### config.mk
export PLATFORM = ihp-sg13g2
export DESIGN_NAME = pipe_hazard_ctrl_flat
export DESIGN_NICKNAME = d
export VERILOG_FILES = /design/src/rtl/pipe_hazard_ctrl_if.sv /design/src/rtl/pipe_hazard_ctrl.sv /design/src/flat_wrapper.sv
export SDC_FILE = /design/constraint.sdc
export NUM_CORES = 1
export LEC_CHECK = 0
export CAP_MARGIN = 0
export CORE_MARGIN = 24
export CORE_UTILIZATION = 47
export CTS_CLUSTER_DIAMETER = 50
export DETAILED_ROUTE_END_ITERATION = 16
export DONT_BUFFER_PORTS = 1
export MAX_ROUTING_LAYER = Metal4
export PLACE_DENSITY = 0.67
export REMOVE_ABC_BUFFERS = 1
export SYNTH_ARGS = -nofsm -noshare
export SYNTH_HDL_FRONTEND = slang
export SYNTH_SLANG_ARGS = --single-unit
### constraint.sdc
create_clock -name clock -period 1.2 [get_ports clock]
set_input_delay 0.18 -clock clock [delete_from_list [all_inputs] [get_ports clock]]
set_output_delay 0.18 -clock clock [all_outputs]
set_load 0.01 [all_outputs]
### src/rtl/pipe_hazard_ctrl_if.sv
// Hazard-control bundle between the pipeline datapath and pipe_hazard_ctrl.
// master = datapath side, slave = controller side.
interface pipe_hazard_ctrl_if #(
  parameter int CNT_W = 16
);
  logic [31:0]      id_inst;
  logic             idex_memread;
  logic [4:0]       idex_rt;
  logic             ex_branch_taken;
  logic             exmem_memop;
  logic             hazard_hold;
  logic             hazard_flush;
  logic             pc_write;
  logic             idex_bubble;
  logic             mem_stall;
  logic [CNT_W-1:0] stall_cnt;
  logic [CNT_W-1:0] flush_cnt;

  modport master (
    output id_inst, idex_memread, idex_rt,
    output ex_branch_taken, exmem_memop,
    input  hazard_hold, hazard_flush, pc_write,
    input  idex_bubble, mem_stall,
    input  stall_cnt, flush_cnt
  );

  modport slave (
    input  id_inst, idex_memread, idex_rt,
    input  ex_branch_taken, exmem_memop,
    output hazard_hold, hazard_flush, pc_write,
    output idex_bubble, mem_stall,
    output stall_cnt, flush_cnt
  );
endinterface

### src/rtl/pipe_hazard_ctrl.sv
// 5-stage pipe controller: load-use stall, taken-beq flush,
// data-memory wait states and saturating stall/flush counters.
module pipe_hazard_ctrl #(
  parameter int MEM_WAIT = 2,
  parameter int CNT_W    = 16
) (
  input logic               clock,
  input logic               reset,
  pipe_hazard_ctrl_if.slave hz
);
  localparam int CW = (MEM_WAIT > 1) ? $clog2(MEM_WAIT) : 1;
  localparam logic [CW-1:0] CNT_INIT =
    (MEM_WAIT > 0) ? CW'(MEM_WAIT - 1) : '0;
  localparam bit HAS_WAIT = (MEM_WAIT != 0);

  localparam logic [0:0] S_RUN  = 1'b0;
  localparam logic [0:0] S_WAIT = 1'b1;

  logic [0:0]       state;
  logic [CW-1:0]    cnt;
  logic [5:0]       op;
  logic [4:0]       rs;
  logic [4:0]       rt;
  logic             uses_rs;
  logic             uses_rt;
  logic             load_use;
  logic             mem_trig;
  logic             stall;
  logic             sel_rst;
  logic             sel_stall;
  logic             sel_br;
  logic             sel_lu;
  logic             hold;
  logic             flush;
  logic             pcw;
  logic             bub;
  logic [CNT_W-1:0] stall_cnt;
  logic [CNT_W-1:0] flush_cnt;
  logic             unused_bits;

  assign op = hz.id_inst[31:26];
  assign rs = hz.id_inst[25:21];
  assign rt = hz.id_inst[20:16];
  assign unused_bits = ^hz.id_inst[15:0];

  assign uses_rs = !(op == 6'h02 || op == 6'h03);
  assign uses_rt = (op == 6'h00) || (op == 6'h04) ||
                   (op == 6'h05) || (op == 6'h2B);

  assign load_use = hz.idex_memread && (hz.idex_rt != 5'd0) &&
                    ((uses_rs && rs == hz.idex_rt) ||
                     (uses_rt && rt == hz.idex_rt));

  assign mem_trig = hz.exmem_memop && HAS_WAIT;
  assign stall = reset &&
                 ((state == S_RUN && mem_trig) ||
                  (state == S_WAIT && cnt != '0));

  // one-hot selects so the decoder below is truly unique
  assign sel_rst   = !reset;
  assign sel_stall = stall;
  assign sel_br    = reset && !stall && hz.ex_branch_taken;
  assign sel_lu    = reset && !stall &&
                     !hz.ex_branch_taken && load_use;

  always_comb begin
    hold  = 1'b0;
    flush = 1'b0;
    pcw   = 1'b1;
    bub   = 1'b0;
    unique case (1'b1)
      sel_rst: begin
        pcw = 1'b0;
        bub = 1'b1;
      end
      sel_stall: begin
        hold = 1'b1;
        pcw  = 1'b0;
      end
      sel_br: begin
        flush = 1'b1;
        bub   = 1'b1;
      end
      sel_lu: begin
        hold = 1'b1;
        pcw  = 1'b0;
        bub  = 1'b1;
      end
      default: ;
    endcase
  end

  always_ff @(posedge clock) begin
    if (!reset) begin
      state <= S_RUN;
      cnt   <= '0;
    end else begin
      case (state)
        S_RUN: begin
          if (mem_trig) begin
            cnt   <= CNT_INIT;
            state <= S_WAIT;
          end
        end
        S_WAIT: begin
          if (cnt != '0) cnt <= cnt - CW'(1);
          else state <= S_RUN;
        end
        default: state <= S_RUN;
      endcase
    end
  end

  always_ff @(posedge clock) begin
    if (!reset) begin
      stall_cnt <= '0;
      flush_cnt <= '0;
    end else begin
      if (hold && stall_cnt != '1)
        stall_cnt <= stall_cnt + CNT_W'(1);
      if (flush && flush_cnt != '1)
        flush_cnt <= flush_cnt + CNT_W'(1);
    end
  end

  assign hz.hazard_hold  = hold;
  assign hz.hazard_flush = flush;
  assign hz.pc_write     = pcw;
  assign hz.idex_bubble  = bub;
  assign hz.mem_stall    = stall;
  assign hz.stall_cnt    = stall_cnt;
  assign hz.flush_cnt    = flush_cnt;
endmodule

### src/flat_wrapper.sv
// flat-port wrapper written by rule: the top's interface ports become plain ports
module pipe_hazard_ctrl_flat 
#(
  parameter int MEM_WAIT = 2,
  parameter int CNT_W    = 16
)
  (clock, reset, hz_id_inst, hz_idex_memread, hz_idex_rt, hz_ex_branch_taken, hz_exmem_memop, hz_hazard_hold, hz_hazard_flush, hz_pc_write, hz_idex_bubble, hz_mem_stall, hz_stall_cnt, hz_flush_cnt);
  pipe_hazard_ctrl_if #(.CNT_W(CNT_W)) hz_i ();
  input logic clock;
  input logic reset;
  input wire logic [$bits(hz_i.id_inst)-1:0] hz_id_inst;
  input wire logic [$bits(hz_i.idex_memread)-1:0] hz_idex_memread;
  input wire logic [$bits(hz_i.idex_rt)-1:0] hz_idex_rt;
  input wire logic [$bits(hz_i.ex_branch_taken)-1:0] hz_ex_branch_taken;
  input wire logic [$bits(hz_i.exmem_memop)-1:0] hz_exmem_memop;
  output wire logic [$bits(hz_i.hazard_hold)-1:0] hz_hazard_hold;
  output wire logic [$bits(hz_i.hazard_flush)-1:0] hz_hazard_flush;
  output wire logic [$bits(hz_i.pc_write)-1:0] hz_pc_write;
  output wire logic [$bits(hz_i.idex_bubble)-1:0] hz_idex_bubble;
  output wire logic [$bits(hz_i.mem_stall)-1:0] hz_mem_stall;
  output wire logic [$bits(hz_i.stall_cnt)-1:0] hz_stall_cnt;
  output wire logic [$bits(hz_i.flush_cnt)-1:0] hz_flush_cnt;
  assign hz_i.id_inst = hz_id_inst;
  assign hz_i.idex_memread = hz_idex_memread;
  assign hz_i.idex_rt = hz_idex_rt;
  assign hz_i.ex_branch_taken = hz_ex_branch_taken;
  assign hz_i.exmem_memop = hz_exmem_memop;
  assign hz_hazard_hold = hz_i.hazard_hold;
  assign hz_hazard_flush = hz_i.hazard_flush;
  assign hz_pc_write = hz_i.pc_write;
  assign hz_idex_bubble = hz_i.idex_bubble;
  assign hz_mem_stall = hz_i.mem_stall;
  assign hz_stall_cnt = hz_i.stall_cnt;
  assign hz_flush_cnt = hz_i.flush_cnt;
  pipe_hazard_ctrl #(.MEM_WAIT(MEM_WAIT), .CNT_W(CNT_W)) u_core (.clock(clock), .reset(reset), .hz(hz_i));
endmodule
==> flow_metrics.env, run 1 <==
export IMPL_run_status="finished, violations left"
export IMPL_violations="negative setup slack"
export IMPL_cp_slowest_stage_delay_ps=200
export IMPL_post_synth_inst_count=237
export IMPL_maxCapViolations=0
export IMPL_holdWs_ps=54.1
export IMPL_setup_violations=28
export IMPL_critical_path_slowest_cell="dfrbpq_1"
export IMPL_worst_clock_skew_ps=5.03
export IMPL_ys_seq_elements=34
export IMPL_dp_slack_ps=-101
export IMPL_count_of_clock_tree_sinks=34
export IMPL_cp_required_ps=1020
export IMPL_hold_viol_final=0
export IMPL_ir_drop_v=0.00435
export IMPL_ranking_of_synthesized_cells_by_area="dfrbpq_1 44%, mux2_1 7.1%, nor2_1 5.9%, xor2_1 5.3%, nand3_1 3.8%"
export IMPL_design_power_total_w=0.00229
export IMPL_synthToLayoutAreaGrowth_pct=33.1
export IMPL_grt_overflow=0
export IMPL_ys_warn_count=1
export IMPL_cp_startpoint="u_core.state"
export IMPL_die_h_um=138
export IMPL_gr_max_usage_layer="Metal2"
export IMPL_cts_buffers=9
export IMPL_drt_initial_drc_count=100
export IMPL_worst_setup_path_end_kind="output pin"
export IMPL_worst_slew_pin_slew_ps=171
export IMPL_clk_latency_ps=230
export IMPL_drt_drc_violations_left=0
export IMPL_drt_total_wl_um=8460
export IMPL_clockRootBuffer="buf_4"
export IMPL_drtAntennaViolNets=0
export IMPL_cts_tree="done"
export IMPL_critical_path_reg2reg_startpoint="u_core.state"
export IMPL_number_of_max_fanout_violations_in_the_final_report=0
export IMPL_use_metal2_pct=15.2
export IMPL_grt_setup_unrepaired="true"
export IMPL_synth_top_cell_by_area="dfrbpq_1"
export IMPL_routedWlPerCell_um=22.9
export IMPL_first_global_vias=1900
export IMPL_drive_gt1_share_pct=17.6
export IMPL_fin_crit_sh_pct=111
export IMPL_num_antenna_cells=0
export IMPL_syn_area_um2=3810
export IMPL_global_route_usage_metal4_pct=0
export IMPL_hold_path_startpoint="reset"
export IMPL_core_um2=7800
export IMPL_cp_cell_sequence="mux2_1 > nand2_2 > buf_8 > nand4_1 > a21oi_2 > buf_2 > nor2_2"
export IMPL_maxSlewHeadroom_pct=93.2
export IMPL_placed_area_um2=4480
export IMPL_design_area_um2=5070
export IMPL_max_freq_ghz=0.753
export IMPL_layout_nets=407
export IMPL_netlist_cell_type_count=36
export IMPL_initial_antenna_violation_count=0
export IMPL_cp_num_buf_inv=2
export IMPL_grtUsagemetal3_pct=8.98
export IMPL_min_delay_path_class="in2reg"
export IMPL_cts_reportedPaths_clkPinSlew_ps=40
export IMPL_rows=23
export IMPL_floorplan_tapcells=0
export IMPL_initial_utilization_pct=48.8
export IMPL_dieArea_um2=19100
export IMPL_syn_avg_cell_area_um2=16.1
export IMPL_cts_hold_repair_buffers=0
export IMPL_chipWidth_um=138
export IMPL_dp_hpwl_um=6540
export IMPL_yosys_most_used_dff="dfrbpq_1"
export IMPL_finalWeightedCongestion=0.639
export IMPL_cts_max_level=3
export IMPL_drt_pass_1_iters=4
export IMPL_post_drt_via_cell_ratio=5.26
export IMPL_worst_setup_path_type="reg2out"
export IMPL_synth_seq_area_share_pct=43.7
export IMPL_grt_max_degree=15
export IMPL_critical_path_arrival_ps=1150
export IMPL_final_period_minus_worst_setup_slack_ps=1330
export IMPL_post_synth_top_area_fraction_pct=43.7
export IMPL_cts_max_path_buffers=2
export IMPL_cp_max_fo=4
export IMPL_total_leakage_power_nw=194
export IMPL_timing_critical_path_from_type="register"
export IMPL_detailroute_via_count=1941
export IMPL_ios=79
export IMPL_io_buffer_count=0
export IMPL_crit_family="simple AND/OR/NAND/NOR gates"
export IMPL_report_final_slew_viol_count=0
export IMPL_powerDensity_nw_per_um2=451
export IMPL_grt_first_pass_wirelength_um=12500
export IMPL_worst_slack_ps=-128
export IMPL_groute_usage_overall_pct=8.15
==> state kept, by name, summed over array words and instances (netlist names) <==
| register | flops |
|---|---|
| u_core.hz.flush_cnt | 16 |
| u_core.hz.stall_cnt | 16 |
| u_core.cnt | 1 |
| u_core.state | 1 |
==> final cells by class <==
type | instances | area (um^2)
tie cells | 34 | 247
fillers | 400 | 2730
clock buffers | 9 | 131
multi-input cells | 177 | 2090
inverters | 18 | 105
repair buffers | 91 | 795
clock inverters | 6 | 32.7
flip-flops and latches | 34 | 1670
==> cell usage after synthesis, types with 2 or more instances <==
| library cell | n |
|---|---|
| a21oi_1 | 10 |
| nand2b_1 | 2 |
| dfrbpq_1 | 34 |
| or3_1 | 3 |
| nor4_1 | 5 |
| nor2_1 | 31 |
| xnor2_1 | 8 |
| mux2_1 | 15 |
| nor3_1 | 9 |
| inv_1 | 17 |
| and4_1 | 7 |
| nand4_1 | 11 |
| a21oi_2 | 2 |
| nand2_1 | 7 |
| a221oi_1 | 2 |
| nand3_1 | 16 |
| o21ai_1 | 8 |
| or4_1 | 2 |
| xor2_1 | 14 |
| and3_1 | 6 |
| and2_1 | 12 |
| buf_1 | 2 |
==> where the power goes <==
group          internal, W  switching, W  total (W)
Sequential         0.00154    0.00000295    0.00154
Combinational    0.0000739     0.0000929   0.000167
Clock             0.000290      0.000289   0.000579
Total              0.00191      0.000385    0.00229
==> final timing paths <==
| kind | to | slack (ps) | cells after the start |
|---|---|---|---|
| max | hz_pc_write | -130 | 7 |
| max reg2reg | u_core.hz.stall_cnt[8] | -80 | 9 |
| min | u_core.hz.flush_cnt[14] | 50 | 1 |
| min reg2reg | u_core.cnt | 320 | 2 |
==> layer usage <==
layer	share of wire, %	wire, um	vias to the layer above
Metal5	0	0	-
Metal4	2.4	204	0
Metal3	40	3420	23
Metal2	57	4840	832
Metal1	-	-	1086
==> through the flow <==
step                util (%)  setup TNS [ps]  instances
global route            65.0           -3480        369
finish                  65.0           -1460        369
floorplan                  -           -1580        263
detailed placement      57.4           -1110        331
global placement        57.4            -522        331
CTS                     62.3            -475        358
==> logic make-up (layout without fill, tap and decap cells) <==
| logic type | after synthesis | in the layout | share of synthesized area (%) |
|---|---|---|---|
| XOR/XNOR | 22 | 22 | 8.38 |
| multiplexers | 15 | 15 | 7.14 |
| AND/OR/NAND/NOR | 118 | 118 | 29.8 |
| AO/OA/AOI/OAI | 22 | 22 | 5.81 |
| buffers and inverters | 25 | 124 | 5.00 |
| flip-flops | 34 | 34 | 43.7 |
| other | 1 | 34 | 0.190 |
==> cells in the final DEF, fill, tap and decap left out, drive strengths merged <==
cell type  instances
tiehi             34
nand3b             1
nor2              32
or4                2
and4               7
xnor2              8
nand2b             2
and2              12
o21ai              8
or3                3
nand4             11
xor2              14
dfrbpq            34
nor3               9
nand3             16
nor2b              2
buf              100
nor4               6
or2                2
a221oi             2
a21oi             12
inv               24
nand2              7
mux2              15
and3               6
==> timing repair <==
item	CTS	global route
setup buffers	12	17
resized for setup	24	25
endpoints found under the setup margin	25	35
pin swaps	15	22
Note: power is estimated with default switching activity, not from simulation.
==> run 2, diff against run 1 <==
- ABC_AREA: unset -> 0
- CORE_MARGIN: 24 -> unset
- PLACE_DENSITY: 0.67 -> 0.66
==> run 2 against run 1 <==
Against the previous run:
- the run still ends with negative setup slack unresolved
- first-iteration DRC count rose by 59%
- cell area increased by 0.43%
- worst setup slack lost 34 ps
- count of clock-buffer cells in the layout is the same
- sequential power hardly changed
- flip-flop and latch count stayed put
- cell count decreased by 0.54%
- critical path type unchanged
- critical endpoint is now hz_hazard_hold
- largest cell class unchanged
- highest routed layer unchanged
==> flow_metrics.env, run 2 (synthesized netlist as in run 1, its figures left out) <==
export IMPL_drt_total_wl_um=8200
export IMPL_cts_tree="done"
export IMPL_drive_gt1_share_pct=18.0
export IMPL_holdWs_ps=50.7
export IMPL_critical_path_arrival_ps=1180
export IMPL_cp_startpoint="u_core.state"
export IMPL_detailroute_via_count=1955
export IMPL_total_leakage_power_nw=196
export IMPL_synthToLayoutAreaGrowth_pct=33.7
export IMPL_layout_nets=405
export IMPL_drtAntennaViolNets=0
export IMPL_groute_usage_overall_pct=10.5
export IMPL_cts_buffers=9
export IMPL_grt_first_pass_wirelength_um=12900
export IMPL_first_global_vias=2047
export IMPL_timing_critical_path_from_type="register"
export IMPL_cts_max_level=3
export IMPL_timing_reg2reg_setup_slack_ps=-110
export IMPL_dieArea_um2=15600
export IMPL_worst_setup_path_end_kind="output pin"
export IMPL_drt_pass_1_iters=4
export IMPL_worst_clock_skew_ps=5.99
export IMPL_hold_path_startpoint="reset"
export IMPL_finalWeightedCongestion=0.670
export IMPL_clk_latency_ps=230
export IMPL_reg_top3="u_core.hz.flush_cnt x16, u_core.hz.stall_cnt x16"
export IMPL_hold_viol_final=0
export IMPL_setup_violations=24
export IMPL_drt_initial_drc_count=159
export IMPL_count_of_clock_tree_sinks=34
export IMPL_r2r_cells=10
export IMPL_violations="negative setup slack"
export IMPL_dp_hpwl_um=6180
export IMPL_final_period_minus_worst_setup_slack_ps=1360
export IMPL_worst_setup_path_type="reg2out"
export IMPL_initial_antenna_violation_count=0
export IMPL_drt_drc_violations_left=0
export IMPL_rows=23
export IMPL_io_buffer_count=0
export IMPL_dp_slack_ps=-85.4
export IMPL_run_status="finished, violations left"
export IMPL_clockRootBuffer="buf_4"
export IMPL_cts_reportedPaths_clkPinSlew_ps=40
export IMPL_critical_path_reg2reg_startpoint="u_core.state"
export IMPL_most_frequent_standard_cell_in_the_layout_excluding_fill_and_tap_cells="buf_1"
export IMPL_cp_required_ps=1020
export IMPL_initial_utilization_pct=48.8
export IMPL_cp_max_fo=3
export IMPL_post_drt_via_cell_ratio=5.33
export IMPL_worst_slew_pin_slew_ps=188
export IMPL_worst_setup_path_endpoint="hz_hazard_hold"
export IMPL_maxCapViolations=0
export IMPL_cts_max_path_buffers=2
export IMPL_rr_endpoint="u_core.hz.stall_cnt[12]"
export IMPL_grt_max_degree=15
export IMPL_powerDensity_nw_per_um2=453
export IMPL_grt_overflow=0
export IMPL_report_final_slew_viol_count=0
export IMPL_floorplan_tapcells=0
export IMPL_fin_crit_sh_pct=113
export IMPL_ios=79
export IMPL_core_um2=7800
export IMPL_worst_hold_stages=1
export IMPL_max_freq_ghz=0.735
export IMPL_grt_setup_unrepaired="true"
export IMPL_routedWlPerCell_um=22.3
export IMPL_worst_slack_ps=-161
export IMPL_die_h_um=125
export IMPL_chipWidth_um=125
export IMPL_num_antenna_cells=0
export IMPL_min_delay_path_class="in2reg"
export IMPL_ir_drop_v=0.00301
export IMPL_leading_cell_types_in_the_layout_fill_and_taps_excluded="64 x buf_1, 34 x tiehi, 30 x nor2_1, 30 x dfrbpq_1, 23 x inv_1"
export IMPL_fin_setup_tns_ps=-1590
export IMPL_maxSlewHeadroom_pct=92.5
export IMPL_number_of_max_fanout_violations_in_the_final_report=0
export IMPL_design_power_total_w=0.00231
run 2: changes by cell type in the layout (fill, tap and decap cells not counted):
cell	previous run	this run
buf_1	68	64
buf_16	0	1
buf_4	10	11
dfrbpq_1	32	30
dfrbpq_2	2	4
inv_1	22	23
inv_4	1	0
nand2_1	2	3
nand2_2	5	4
nor2_1	29	30
nor2_2	3	2
run 2: report_power, final:
group / internal, W / total, W / switching [W]
Sequential: 0.00154 / 0.00155 / 0.00000293
Combinational: 0.0000863 / 0.000181 / 0.0000943
Clock: 0.000290 / 0.000585 / 0.000295
run 2: worst min path at each step:
stage	to	slack, ps
after global placement	u_core.hz.flush_cnt[14]	280
after detailed placement	u_core.hz.flush_cnt[14]	280
final	u_core.hz.flush_cnt[14]	50
after global routing	u_core.hz.flush_cnt[14]	30
after CTS	u_core.hz.flush_cnt[14]	40
after floorplan	u_core.cnt	250
run 2: metrics by stage:
step | util (%) | cells | instance area (um^2)
floorplan | - | 263 | 3960
global placement | 57.9 | 332 | 4520
detailed placement | 57.9 | 332 | 4520
CTS | 62.8 | 363 | 4900
global route | 65.3 | 367 | 5090
finish | 65.3 | 367 | 5090
run 2: repair_timing:
action | 4_1_cts | 5_1_grt
endpoints found under the setup margin | 27 | 37
resized for setup | 15 | 32
pin swaps | 24 | 25
setup buffers | 16 | 10
hold endpoints to repair | 0 | 0
hold buffers | 0 | 0
run 2: worst max-delay path, cell delays in order, from the launching register on:
cell and delay (ps):
dfrbpq_2 190, mux2_1 170, nand2_2 40, and4_1 140, buf_1 80, o21ai_1 50, buf_4 90, nand2_1 70
buf_2 110
run 2: final cells by class:
type / count / area (um^2)
fillers: 386 / 2710
multi-input cells: 177 / 2090
flip-flops and latches: 34 / 1670
repair buffers: 89 / 826
tie cells: 34 / 247
clock buffers: 9 / 131
inverters: 18 / 99.8
clock inverters: 6 / 32.7
run 2: routing by layer:
metal	track usage, %	routed length, um
Metal4	0	246
Metal2	20.9	4820
Metal5	-	0
Metal3	10.5	3130
